--- config.mk ---
export PLATFORM = ihp-sg13g2
export DESIGN_NAME = midi_rx_array
export DESIGN_NICKNAME = d
export VERILOG_FILES = /design/src/rtl/midi_pkg.sv /design/src/rtl/midi_rx_lane.sv /design/src/rtl/midi_rx_array.sv
export SDC_FILE = /design/constraint.sdc
export NUM_CORES = 1
export LEC_CHECK = 0
export BUFFER_PORTS_ARGS = -buffer_cell sg13g2_buf_2
export CAP_MARGIN = 20
export CORE_ASPECT_RATIO = 0.7
export CORE_MARGIN = 20
export CORE_UTILIZATION = 55
export CTS_CLUSTER_SIZE = 4
export DETAILED_ROUTE_END_ITERATION = 8
export GPL_TIMING_DRIVEN = 0
export HOLD_SLACK_MARGIN = 0.12
export PLACE_DENSITY = 0.82
export SETUP_SLACK_MARGIN = 0.2
export SYNTH_ARGS = -nofsm -noshare
export SYNTH_HDL_FRONTEND = slang
export SYNTH_SLANG_ARGS = --single-unit
--- constraint.sdc ---
create_clock -name clk -period 2.1 [get_ports clk]
set_input_delay 0.42 -clock clk [delete_from_list [all_inputs] [get_ports clk]]
set_output_delay 0.42 -clock clk [all_outputs]
set_load 0.1 [all_outputs]
--- src/rtl/midi_pkg.sv ---
// -----------------------------------------------------------------------------
// midi_pkg
// Shared definitions for the MIDI receiver array: lane FSM state encoding,
// frame geometry and a helper for sizing channel-index fields.
// No ports (package).
// -----------------------------------------------------------------------------
package midi_pkg;

    // Data bits per MIDI frame (8N1).
    localparam int MIDI_BITS = 8;

    // Lane receiver states. Explicit encoding keeps the state register
    // readable in waveforms and stable across tool versions.
    typedef enum logic [2:0] {
        IDLE  = 3'd0,
        START = 3'd1,
        DATA  = 3'd2,
        STOP  = 3'd3,
        BREAK = 3'd4
    } midi_rx_state_t;

    // Width of a channel index; never narrower than one bit so a
    // single-lane build still has a legal rx_ch port.
    function automatic int ch_width(input int num_ch);
        return (num_ch > 1) ? $clog2(num_ch) : 1;
    endfunction

endpackage

--- src/rtl/midi_rx_lane.sv ---
// -----------------------------------------------------------------------------
// midi_rx_lane
// One MIDI UART receive lane: input synchroniser, start/data/stop/break FSM
// with false-start rejection, a one-byte holding register and a sticky
// overrun flag.
//
// Ports
//   clk          in   system clock
//   rst_n        in   asynchronous active-low reset
//   i_line       in   raw serial line, idle high, asynchronous to clk
//   i_en         in   lane enable; low forces IDLE and aborts a frame
//   i_take       in   arbiter is consuming the holding register this cycle
//   i_ovr_clr    in   write-1-to-clear for o_ovr
//   o_hold_v     out  holding register contains an unread byte
//   o_hold_data  out  held byte
//   o_hold_err   out  held byte had a framing error (stop bit sampled 0)
//   o_ovr        out  sticky overrun flag
// -----------------------------------------------------------------------------
module midi_rx_lane
    import midi_pkg::*;
#(
    parameter int OVERSAMPLE  = 8,
    parameter int SYNC_STAGES = 2
) (
    input  logic                 clk,
    input  logic                 rst_n,
    input  logic                 i_line,
    input  logic                 i_en,
    input  logic                 i_take,
    input  logic                 i_ovr_clr,
    output logic                 o_hold_v,
    output logic [MIDI_BITS-1:0] o_hold_data,
    output logic                 o_hold_err,
    output logic                 o_ovr
);

    localparam int             CW      = $clog2(OVERSAMPLE);
    localparam logic [CW-1:0]  HALF_M1 = CW'(OVERSAMPLE / 2 - 1);
    localparam logic [CW-1:0]  FULL_M1 = CW'(OVERSAMPLE - 1);

    logic [SYNC_STAGES-1:0] r_sync;
    logic                   r_prev;
    midi_rx_state_t         r_state;
    logic [CW-1:0]          r_cnt;
    logic [2:0]             r_bit;
    logic [MIDI_BITS-1:0]   r_shift;
    logic                   r_hold_v;
    logic [MIDI_BITS-1:0]   r_hold_data;
    logic                   r_hold_err;
    logic                   r_ovr;

    logic w_s;
    logic w_fall;
    logic w_tick;
    logic w_stop_done;

    assign w_s         = r_sync[SYNC_STAGES-1];
    assign w_fall      = r_prev & ~w_s;
    assign w_tick      = (r_cnt == FULL_M1);
    assign w_stop_done = i_en && (r_state == STOP) && w_tick;

    // Synchroniser resets to the idle (high) level so a line that is already
    // low when reset releases is seen as a fresh falling edge.
    // r_prev is forced low while disabled: after re-enable the line must be
    // observed high before a falling edge can start a frame.
    always_ff @(posedge clk or negedge rst_n) begin
        if (!rst_n) begin
            r_sync <= '1;
            r_prev <= 1'b1;
        end else begin
            r_sync <= {r_sync[SYNC_STAGES-2:0], i_line};
            r_prev <= i_en ? w_s : 1'b0;
        end
    end

    // Frame FSM. START waits half a bit to sample the middle of the start
    // bit; every later sample is a full bit further on.
    always_ff @(posedge clk or negedge rst_n) begin
        if (!rst_n) begin
            r_state <= IDLE;
            r_cnt   <= '0;
            r_bit   <= '0;
            r_shift <= '0;
        end else if (!i_en) begin
            r_state <= IDLE;
            r_cnt   <= '0;
        end else begin
            case (r_state)
                IDLE: begin
                    if (w_fall) begin
                        r_state <= START;
                        r_cnt   <= '0;
                    end
                end
                START: begin
                    if (r_cnt == HALF_M1) begin
                        r_state <= w_s ? IDLE : DATA;
                        r_cnt   <= '0;
                        r_bit   <= '0;
                    end else begin
                        r_cnt <= r_cnt + 1'b1;
                    end
                end
                DATA: begin
                    if (w_tick) begin
                        r_shift <= {w_s, r_shift[MIDI_BITS-1:1]};
                        r_cnt   <= '0;
                        r_bit   <= r_bit + 1'b1;
                        if (r_bit == 3'd7) begin
                            r_state <= STOP;
                        end
                    end else begin
                        r_cnt <= r_cnt + 1'b1;
                    end
                end
                STOP: begin
                    if (w_tick) begin
                        r_cnt   <= '0;
                        r_state <= w_s ? IDLE : BREAK;
                    end else begin
                        r_cnt <= r_cnt + 1'b1;
                    end
                end
                BREAK: begin
                    if (w_s) begin
                        r_state <= IDLE;
                    end
                end
                default: begin
                    r_state <= IDLE;
                    r_cnt   <= '0;
                end
            endcase
        end
    end

    // Holding register. A byte that completes while the old one is still
    // waiting (and not being taken this cycle) is dropped in favour of the
    // older byte.
    always_ff @(posedge clk or negedge rst_n) begin
        if (!rst_n) begin
            r_hold_v    <= 1'b0;
            r_hold_data <= '0;
            r_hold_err  <= 1'b0;
        end else if (w_stop_done && (!r_hold_v || i_take)) begin
            r_hold_v    <= 1'b1;
            r_hold_data <= r_shift;
            r_hold_err  <= ~w_s;
        end else if (i_take) begin
            r_hold_v <= 1'b0;
        end
    end

    // Sticky overrun; a new overrun event beats a simultaneous clear.
    always_ff @(posedge clk or negedge rst_n) begin
        if (!rst_n) begin
            r_ovr <= 1'b0;
        end else if (w_stop_done && r_hold_v && !i_take) begin
            r_ovr <= 1'b1;
        end else if (i_ovr_clr) begin
            r_ovr <= 1'b0;
        end
    end

    assign o_hold_v    = r_hold_v;
    assign o_hold_data = r_hold_data;
    assign o_hold_err  = r_hold_err;
    assign o_ovr       = r_ovr;

endmodule

--- src/rtl/midi_rx_array.sv ---
// -----------------------------------------------------------------------------
// midi_rx_array
// NUM_CH MIDI receive lanes merged by a round-robin arbiter into a single
// channel-tagged valid/ready byte stream.
//
// Ports
//   clk        in   system clock
//   rst_n      in   asynchronous active-low reset
//   midi_in    in   raw serial lines, idle high
//   ch_en      in   per-lane enable
//   rx_data    out  received byte
//   rx_ch      out  source lane of rx_data
//   rx_err     out  framing error flag for rx_data
//   rx_valid   out  output beat valid
//   rx_ready   in   consumer accepts beat when rx_valid && rx_ready
//   ovr        out  sticky per-lane overrun
//   ovr_clr    in   per-lane write-1-to-clear for ovr
// -----------------------------------------------------------------------------
module midi_rx_array
    import midi_pkg::*;
#(
    parameter int NUM_CH      = 4,
    parameter int OVERSAMPLE  = 8,
    parameter int SYNC_STAGES = 2,
    localparam int CHW        = ch_width(NUM_CH)
) (
    input  logic                 clk,
    input  logic                 rst_n,
    input  logic [NUM_CH-1:0]    midi_in,
    input  logic [NUM_CH-1:0]    ch_en,
    output logic [MIDI_BITS-1:0] rx_data,
    output logic [CHW-1:0]       rx_ch,
    output logic                 rx_err,
    output logic                 rx_valid,
    input  logic                 rx_ready,
    output logic [NUM_CH-1:0]    ovr,
    input  logic [NUM_CH-1:0]    ovr_clr
);

    logic [NUM_CH-1:0]    w_hold_v;
    logic [MIDI_BITS-1:0] w_hold_data [NUM_CH];
    logic [NUM_CH-1:0]    w_hold_err;
    logic [NUM_CH-1:0]    w_take;
    logic                 w_grant_found;
    logic [CHW-1:0]       w_grant_idx;
    logic                 w_load;

    logic [MIDI_BITS-1:0] r_data;
    logic [CHW-1:0]       r_ch;
    logic                 r_err;
    logic                 r_valid;
    logic [CHW-1:0]       r_rr_ptr;

    for (genvar g = 0; g < NUM_CH; g++) begin : g_lane
        midi_rx_lane #(
            .OVERSAMPLE  (OVERSAMPLE),
            .SYNC_STAGES (SYNC_STAGES)
        ) u_lane (
            .clk         (clk),
            .rst_n       (rst_n),
            .i_line      (midi_in[g]),
            .i_en        (ch_en[g]),
            .i_take      (w_take[g]),
            .i_ovr_clr   (ovr_clr[g]),
            .o_hold_v    (w_hold_v[g]),
            .o_hold_data (w_hold_data[g]),
            .o_hold_err  (w_hold_err[g]),
            .o_ovr       (ovr[g])
        );
    end

    // Round-robin search: r_rr_ptr names the lane with highest priority,
    // i.e. the lane after the one granted last.
    always_comb begin
        int idx;
        idx           = 0;
        w_grant_found = 1'b0;
        w_grant_idx   = '0;
        for (int k = 0; k < NUM_CH; k++) begin
            idx = (int'(r_rr_ptr) + k) % NUM_CH;
            if (!w_grant_found && w_hold_v[idx[CHW-1:0]]) begin
                w_grant_found = 1'b1;
                w_grant_idx   = idx[CHW-1:0];
            end
        end
    end

    // The output register can accept a new byte when empty or being drained.
    assign w_load = (!r_valid || rx_ready) && w_grant_found;

    always_comb begin
        w_take = '0;
        if (w_load) begin
            w_take[w_grant_idx] = 1'b1;
        end
    end

    // Output register; contents are frozen while stalled.
    always_ff @(posedge clk or negedge rst_n) begin
        if (!rst_n) begin
            r_data   <= '0;
            r_ch     <= '0;
            r_err    <= 1'b0;
            r_valid  <= 1'b0;
            r_rr_ptr <= '0;
        end else if (!r_valid || rx_ready) begin
            if (w_grant_found) begin
                r_data   <= w_hold_data[w_grant_idx];
                r_ch     <= w_grant_idx;
                r_err    <= w_hold_err[w_grant_idx];
                r_valid  <= 1'b1;
                r_rr_ptr <= (w_grant_idx == CHW'(NUM_CH - 1)) ? '0 : w_grant_idx + 1'b1;
            end else begin
                r_valid <= 1'b0;
            end
        end
    end

    assign rx_data  = r_data;
    assign rx_ch    = r_ch;
    assign rx_err   = r_err;
    assign rx_valid = r_valid;

endmodule

==> flow_summary.toml, run 1 <==
[status]
status = "complete, but fails checks"
violations = "max-fanout violations"

[hold_path]
min_to = "g_lane[3].u_lane.r_sync[0]"
min-delay-start = "midi_in[3]"
hold_depth = 2
hp-class = "primary input to flop"

[timing]
slew_viol_final = 0
setup_viol = 0
rsz0062_at_grt = "false"
hold_slack_ns = 0.1614
hold_viol = 0
worst_clock_skew_ns = 0.007386
slew_headroom = 0.8883
fin_crit_ns = 1.717
worst_slack_ns = 0.3829
fmax_mhz = 582.4
drv_fanout = 1
tightestPinTransition_ns = 0.2800
fin_crit_sh = 0.8177

[cts]
htreeDepth = 5
clockBufferDepth = 3
cts_buffers = 49
cts_tree = "done"
cts_resized = 0
clkSinkCount = 138
cts_hold_buf = 0
cts-root-buf = "buf_8"
clkTransAtPathRegs_ns = 0.02
clk_latency_ns = 0.37
cts_setup_buffers = 0

[synth]
yosysSeqAreaShare = 0.5440
ys_types = 37
synth_top_cells_by_area = "dfrbpq_1 (54%), mux2_1 (12%), buf_8 (3.2%), o21ai_1 (2.8%), nand2_1 (2.0%)"
syn_area_mm2 = 0.01243
yosysTopAreaCell = "dfrbpq_1"
netlist_top_cells_count = "dfrbpq_1 (138), mux2_1 (84), inv_1 (41), o21ai_1 (39), nand2_1 (35)"
syn_nets = 643
ys.flop_type = "dfrbpq_1"
yosys_register_bits = 138
synth_top_area_share = 0.5440
yosys.cell_count.top_type = "dfrbpq_1"
avgSynthCellArea_um2 = 19.79
synthCells = 628
yosys_warnings = 1

[critical_path]
start_kind = "flop"
crit_fanout = 8
reg2reg_setup_slack_ns = 0.38
r2r-start = "g_lane[2].u_lane.o_hold_v"
cp-end-kind = "flop"
cp_data_required_time_ns = 2.34
worst-setup-path-type = "flop to flop"
cp.arrival_ns = 1.96
reg2reg_depth = 11
r2r-end = "g_lane[2].u_lane.o_hold_err"

[pwr]
p_clk_frac = 0.343
peakVddDrop_mv = 15.14
power_density_mw_per_mm2 = 647.8
p_int_uw = 7092
leakagePower_uw = 0.5712
p_sw_uw = 2364
p_comb_frac = 0.224
sequentialPowerShare = 0.433
power_switching_share = 0.2500

[grt]
grt_overflow = 0
grt_pass1_vias = 5186
grt_usage = 0.07970
grt_max_degree = 17
antenna_found_initial = 0
grt_pass1_wl_um = 34390

[die]
core_mm2 = 0.02166
dieHeight_um = 165.8
nWellTaps = 0
initial_core_util = 0.5738
die_area_mm2 = 0.03641
num_rows = 32
io_pins = 31
dieWidth_um = 219.7

[place]
io_buffers = 29
hpwl_um = 15310
dpl_cell_area_mm2 = 0.01304
post-place-ws_ns = 0.3911
gp_congestion = 0.4777

[drt]
drt_iter0_drc = 299
avgViaCountPerCell = 6.732
wire_per_inst_um = 28.23
drc = 0
drtPass1Iterations = 4
postRouteAntennaNets = 0
wirelength_um = 21560
vias = 5143

[cells_and_area]
fillCellCount = 913
fin_area_mm2 = 0.01460
fin_nets = 771
syn2layout_area_growth_pct = 17.46
n_antenna_cell = 0
drive_gt1_frac = 0.1754

[run]
maxCapViolations = 0
==> sequential cells by signal, indices dropped and copies added, names as in the netlist <==
register and cells:
g_lane.u_lane.o_hold_v 4, g_lane.u_lane.o_hold_data 32, r_rr_ptr 2, g_lane.u_lane.o_hold_err 4, rx_data 8, g_lane.u_lane.r_state 12
g_lane.u_lane.o_ovr 4, g_lane.u_lane.r_bit 12, g_lane.u_lane.r_sync 8, g_lane.u_lane.r_cnt 12, rx_valid 1, g_lane.u_lane.r_shift 32
rx_err 1, g_lane.u_lane.r_prev 4, rx_ch 2
==> power groups by stage <==
stage          clock network, uW  logic [uW]  registers [uW]
6_report                    3240        2120            4100
5_1_grt                     3380        2260            4110
4_1_cts                     3250        2100            4100
3_5_place_dp                   0        2070            4120
3_3_place_gp                   0        1930            4130
2_1_floorplan                  0        1250            4470
==> worst max-delay path: stages, from the launching register on <==
cell,delay [ns]
dfrbpq_1,0.20
buf_16,0.09
buf_1,0.14
nor2b_2,0.13
and2_1,0.08
buf_2,0.09
or3_1,0.16
buf_4,0.10
a21oi_2,0.08
buf_8,0.09
buf_1,0.22
mux2_1,0.23
==> layout make-up <==
cell class,count,area [um2],share of cell area
Sequential cell,138,6760,0.4631
Multi-Input combinational cell,397,4674,0.3202
Clock buffer,49,1504,0.1030
Buffer,52,769.3,0.05270
Timing Repair Buffer,77,611.5,0.04189
Inverter,41,223.2,0.01529
Clock inverter,10,54.43,0.003729
==> worst max path at each step <==
stage / slack (ns) / to / from / cells after the start
5_1_grt: 0.29 / g_lane[1].u_lane.o_hold_data[1] / g_lane[3].u_lane.o_hold_v / 10
2_1_floorplan: 0.79 / g_lane[0].u_lane.o_hold_data[1] / ch_en[0] / 6
3_5_place_dp: 0.39 / g_lane[0].u_lane.o_hold_err / ch_en[0] / 7
6_report: 0.38 / g_lane[2].u_lane.o_hold_err / g_lane[2].u_lane.o_hold_v / 11
3_3_place_gp: -0.20 / rx_valid / rst_n / 1
4_1_cts: 0.38 / g_lane[3].u_lane.o_hold_data[6] / g_lane[3].u_lane.o_hold_v / 9
==> routing by layer <==
layer | GRT usage | routed length [um] | vias up | share of wire
Metal5 | 0 | 3 | - | 0.00014
Metal3 | 0.1198 | 9118 | 189 | 0.42
Metal2 | 0.2054 | 11420 | 2385 | 0.53
Metal1 | - | - | 2567 | -
Metal4 | 0.002989 | 1026 | 2 | 0.048
==> cells in the final DEF (no fill, tap or decap), types with 4 or more instances in the layout <==
cell	Yosys	layout
a21o_1	13	13
a21oi_1	19	19
a221oi_1	13	13
a22oi_1	12	12
and2_1	5	5
and3_1	6	6
buf_1	10	58
buf_16	1	17
buf_2	18	47
buf_4	6	6
buf_8	17	50
dfrbpq_1	138	138
inv_1	41	51
mux2_1	84	84
nand2_1	35	35
nand2_2	4	4
nand2b_1	20	20
nand3_1	17	17
nand3b_1	19	19
nand4_1	8	8
nor2_1	33	33
nor2b_1	10	10
nor3_1	17	17
nor4_1	6	6
o21ai_1	39	39
or3_1	10	10
or4_1	7	7
==> kinds of logic (layout without fill, tap and decap cells) <==
group | count (synthesis) | in the layout | synth area share
and+or+nand+nor | 210 | 210 | 0.1640
DFF | 138 | 138 | 0.5440
AOI/OAI and AO/OA | 99 | 99 | 0.08480
buffers and inverters | 93 | 229 | 0.07987
muxes | 84 | 84 | 0.1227
xor gates and xnor gates | 4 | 4 | 0.004672
==> metrics by stage <==
stage	cells	setup TNS, ns	utilization	power (uW)
global placement	657	-23.71	0.5860	6056
detailed placement	705	0	0.6020	6190
CTS	764	0	0.6740	9439
finish	764	0	0.6740	9456
floorplan	628	0	-	5714
global route	764	0	0.6740	9750
Note: power is estimated with default switching activity, not from simulation.
==> inputs of run 2 (changes only) <==
clock period = 1.6 ns   (was 2.1 ns; I/O delays follow)
==> run 2 against run 1 <==
Effect of this change:
- the flow still finishes with violations (max-fanout violations)
- global-route usage is 0.34 points higher
- combinational power is 47% higher
- first-iteration DRC count is 40% higher
- worst hold slack worse by 0.015 ns
- final cell count is 4.3% higher
- clock power is 31% higher
- non-clock buffer count is 33 higher
- fmax is 18% higher
- worst setup slack worse by 0.24 ns
- sequential power is 31% higher
- total power is 35% higher
- sequential share of layout area is 2.1 points lower
- critical endpoint is now rx_data[0]
==> flow_summary.toml, run 2 (synthesized netlist as in run 1, its figures left out) <==
[status]
status = "complete, but fails checks"
violations = "max-fanout violations"

[grt]
metal3_usage = 0.1198
antenna_found_initial = 0
grt_max_degree = 17
grt_pass1_wl_um = 35660
gr-max-usage-layer = "Metal2"
use_metal2 = 0.2194
grt_overflow = 0
grt_use_metal4 = 0.004185
grt_pass1_vias = 5322
grt_usage = 0.08306

[cells_and_area]
syn2layout_area_growth_pct = 23.24
final_common_cell = "dfrbpq_1"
fin_nets = 804
drive_gt1_frac = 0.2070
layout_common_cells = "dfrbpq_1 (136), mux2_1 (84), buf_1 (60)"
n_antenna_cell = 0
layout.cells.non_filler = 797

[timing]
worst_clock_skew_ns = 0.01021
fin_crit_ns = 1.456
fin_crit_sh = 0.9102
setup_tns_ns = 0
hold_viol = 0
slew_headroom = 0.8907
tightestPinTransition_ns = 0.2741
setup_viol = 0
rsz0062_at_grt = "true"
worst_slack_ns = 0.1437
slew_viol_final = 0
fmax_mhz = 686.7
drv_fanout = 1

[die]
die_area_mm2 = 0.03641
nWellTaps = 0
io_pins = 31
dieWidth_um = 219.7
num_rows = 32
core_mm2 = 0.02166
initial_core_util = 0.5738
dieHeight_um = 165.8

[cts]
clkSinkCount = 138
clk_latency_ns = 0.37
clkTransAtPathRegs_ns = 0.02
cts_tree = "done"
clockBufferDepth = 3
cts_buffers = 49
htreeDepth = 5
cts-root-buf = "buf_8"

[critical_path]
worst-setup-path-type = "flop to flop"
reg2reg_depth = 11
cp_data_required_time_ns = 1.82
crit_fanout = 8
max_stage_delay_ns = 0.19
cp.arrival_ns = 1.67
cp-end-kind = "flop"
crit_chain = "buf_16 > buf_16 > nor2b_2 > and2_2 > buf_8 > nor3_2 > buf_1 > buf_1 > buf_1 > mux2_1 > a221oi_1"
r2r-end = "rx_data[0]"
start_kind = "flop"
reg2reg_setup_slack_ns = 0.14
cp_common_cell = "buf_1"
r2r-start = "g_lane[2].u_lane.o_hold_v"
slowest_stage = "dfrbpq_2"

[run]
maxCapViolations = 0

[drt]
drtPass1Iterations = 5
wirelength_um = 23210
avgViaCountPerCell = 6.827
drt_iter0_drc = 420
wire_per_inst_um = 29.13
postRouteAntennaNets = 0
vias = 5441
drc = 0

[pwr]
power_density_mw_per_mm2 = 832.6
peakVddDrop_mv = 20.62
leakagePower_uw = 0.5510

[place]
io_buffers = 29
gp_congestion = 0.4777
post-place-ws_ns = -0.09240
dp_cells = 705
hpwl_um = 15310

[hold_path]
hold_depth = 3
min-delay-start = "ovr_clr[1]"
min_to = "g_lane[1].u_lane.o_ovr"
hp-class = "primary input to flop"
[run 2: critical path, delay by kind of cell, from the launching register on]
kind	cells	cell delay (ns)
buffers and inverters	6	0.49
and+or+nand+nor	3	0.32
DFF	1	0.19
muxes	1	0.16
AOI/OAI and AO/OA	1	0.14
[run 2: metrics by stage]
step                hold WS [ns]  area [um2]  power, uW  utilization
floorplan                 0.1836       12430       7499            -
global placement          0.1846       12690       7949       0.5860
CTS                       0.1246       14960      12510       0.6909
finish                    0.1463       15320      12750       0.7072
detailed placement        0.1842       13040       8125       0.6020
global route              0.1302       15320      13140       0.7072
[run 2: cell type report]
cell class / instances / area (um2)
repair buffers: 110 / 1259
flip-flops and latches: 138 / 6764
fillers: 836 / 6341
inverters: 41 / 223.2
clock inverters: 10 / 54.43
clock buffers: 49 / 1504
plain buffers: 52 / 811.0
multi-input cells: 397 / 4699
[run 2: timing repair]
action	in CTS	in global routing
setup buffers	14	10
pin swaps	7	17
hold buffers	8	1
resized for setup	29	33
hold endpoints to repair	8	1
endpoints found under the setup margin	48	62
[run 2: worst max path at each step]
stage | start | endpoint | slack [ns] | depth (start not counted)
after floorplan | rx_valid | g_lane[2].u_lane.o_hold_err | 0.31 | 7
after global placement | rst_n | rx_valid | -0.60 | 1
after detailed placement | g_lane[3].u_lane.o_hold_v | g_lane[3].u_lane.o_hold_data[3] | -0.09 | 9
after CTS | g_lane[3].u_lane.o_hold_v | g_lane[3].u_lane.o_hold_data[6] | 0.20 | 9
after global routing | g_lane[2].u_lane.o_hold_v | rx_data[3] | 0.09 | 10
final | g_lane[2].u_lane.o_hold_v | rx_data[0] | 0.14 | 11
[run 2: report_power, final]
part / internal [uW] / switching (uW)
registers: 5240 / 140
logic: 1320 / 1800
clock network: 2980 / 1280
[run 2: per-layer routing]
layer / wire length (um) / up-vias / part of all wire
Metal2: 12170 / 2534 / 0.52
Metal5: 44 / - / 0.0019
Metal4: 1651 / 4 / 0.071
Metal1: - / 2631 / -
Metal3: 9351 / 272 / 0.40
==> inputs of run 3 (changes only) <==
RECOVER_POWER = 25   (was unset)
SLEW_MARGIN = 20   (was unset)
==> run 3 against run 2 <==
Effect of this change:
- the flow still finishes with violations (max-fanout violations)
- final cell count unchanged
- register-to-register slack is essentially flat
- count of clock-buffer cells in the layout unchanged
- clock power hardly changed
- sequential cell count is the same
- total power about the same
- first-iteration DRC count shrank 3.1%
- via count fell by 0.31%
- clock skew fell by 0.00053 ns
- die area stayed put
- worst setup slack better by 0.0029 ns
- core utilization decreased by 0.092 points
- critical path type unchanged
- highest routed layer unchanged
==> flow_summary.toml, run 3 (synthesized netlist as in run 1, its figures left out) <==
[grt]
grt_usage = 0.08306
grt_max_degree = 17
grt_overflow = 0
antenna_found_initial = 0
grt_pass1_vias = 5322
grt_pass1_wl_um = 35660

[timing]
slew_viol_final = 0
tightestPinTransition_ns = 0.2756
drv_fanout = 1
fin_crit_ns = 1.453
hold_viol = 0
setup_viol = 0
fmax_mhz = 688.0
worst_clock_skew_ns = 0.009673
fin_crit_sh = 0.9084
slew_headroom = 0.8901
rsz0062_at_grt = "true"

[die]
dieWidth_um = 219.7
dieHeight_um = 165.8
core_mm2 = 0.02166
die_area_mm2 = 0.03641
num_rows = 32
nWellTaps = 0
initial_core_util = 0.5738
io_pins = 31

[pwr]
power_density_mw_per_mm2 = 833.8
peakVddDrop_mv = 20.66
leakagePower_uw = 0.5511
total_power_uw = 12750

[place]
hpwl_um = 15310
dpl_cell_area_mm2 = 0.01304
gp_congestion = 0.4777
io_buffers = 29
dp_cells = 705

[cts]
clkSinkCount = 138
clockBufferDepth = 3
cts-root-buf = "buf_8"
clk_latency_ns = 0.37
clkTransAtPathRegs_ns = 0.02
htreeDepth = 5
cts_tree = "done"
cts_buffers = 49

[critical_path]
cp-end-kind = "flop"
start_kind = "flop"
max_stage_delay_ns = 0.19
crit_fanout = 8
worst-setup-path-type = "flop to flop"
cp_common_cell = "buf_16"
cp_data_required_time_ns = 1.81
cp.arrival_ns = 1.66
slowest_stage = "dfrbpq_2"
crit_chain = "buf_16 > buf_16 > nor2b_2 > and2_2 > buf_8 > nor3_2 > buf_8 > buf_16 > mux2_1 > a221oi_1"

[cells_and_area]
syn2layout_area_growth_pct = 23.08
fin_area_mm2 = 0.01530
layout_common_cells = "dfrbpq_1 (136), mux2_1 (84), buf_1 (63)"
fin_nets = 804
fillCellCount = 839
drive_gt1_frac = 0.2033
final_common_cell = "dfrbpq_1"
n_antenna_cell = 0
layout.cells.non_filler = 797

[drt]
postRouteAntennaNets = 0
highest_layer = "Metal5"
routed-wl-metal3_um = 9378
drt_iter0_drc = 407
drc = 0
wire_per_inst_um = 29.12
wirelength_um = 23210
drtPass1Iterations = 5
dr_wl_metal4_um = 1515
vias = 5424
avgViaCountPerCell = 6.806
wl_metal2_um = 12300

[hold_path]
hp-class = "primary input to flop"

[run]
maxCapViolations = 0

[status]
status = "complete, but fails checks"
violations = "max-fanout violations"
[run 3: what timing repair did]
item	CTS	global route
hold buffers	8	1
gates cloned	0	0
resized for setup	29	33
endpoints found under the setup margin	48	62
endpoints found under the hold margin	8	1
setup buffers	14	10
pin swaps	7	17
[run 3: through the flow]
stage,utilization,setup slack [ns],hold WS [ns],TNS (ns)
after floorplan,-,0.3127,0.1836,0
after global placement,0.5860,-0.5975,0.1846,-78.91
after detailed placement,0.6020,-0.09240,0.1842,-2.466
after CTS,0.6909,0.1951,0.1246,0
after global routing,0.7063,0.08647,0.1302,0
final,0.7063,0.1466,0.1461,0
[run 3: report_power, final]
part / switching [uW] / internal, uW
clock: 1280 / 2980
combinational: 1800 / 1310
sequential: 141 / 5240
total: 3220 / 9530
[run 3: area by class of cell]
cell class                      instances  area, um2  area share
Multi-Input combinational cell        397       4699      0.3072
Clock buffer                           49       1504     0.09834
Timing Repair Buffer                  110       1256     0.08209
Clock inverter                         10      54.43    0.003559
Inverter                               41      223.2     0.01459
Buffer                                 52      794.7     0.05196
Sequential cell                       138       6764      0.4422
[run 3: per-layer routing]
metal / GRT usage / vias to the layer above
Metal1: - / 2632
Metal2: 0.2194 / 2531
Metal3: 0.1198 / 256
Metal4: 0.004185 / 5
Metal5: 0 / -
[run 3: worst paths after layout]
path | startpoint | to | slack, ns | cells past startpoint
setup / recovery | g_lane[2].u_lane.o_hold_v | rx_data[3] | 0.15 | 10
hold / removal | ovr_clr[1] | g_lane[1].u_lane.o_ovr | 0.15 | 3
setup reg to reg | g_lane[2].u_lane.o_hold_v | rx_data[3] | 0.15 | 10
hold reg to reg | g_lane[1].u_lane.r_sync[0] | g_lane[1].u_lane.r_sync[1] | 0.19 | 0
max in group asynchronous | rst_n | g_lane[0].u_lane.r_shift[1] | 0.63 | 5
min in group asynchronous | rst_n | g_lane[0].u_lane.r_shift[7] | 0.48 | 3
[run 3: critical path: cells and delay by family (launching register included)]
kind / cells / cell delay (ns)
buffers and inverters: 5 / 0.43
DFF: 1 / 0.19
muxes: 1 / 0.17
and+or+nand+nor: 3 / 0.32
AOI/OAI and AO/OA: 1 / 0.18
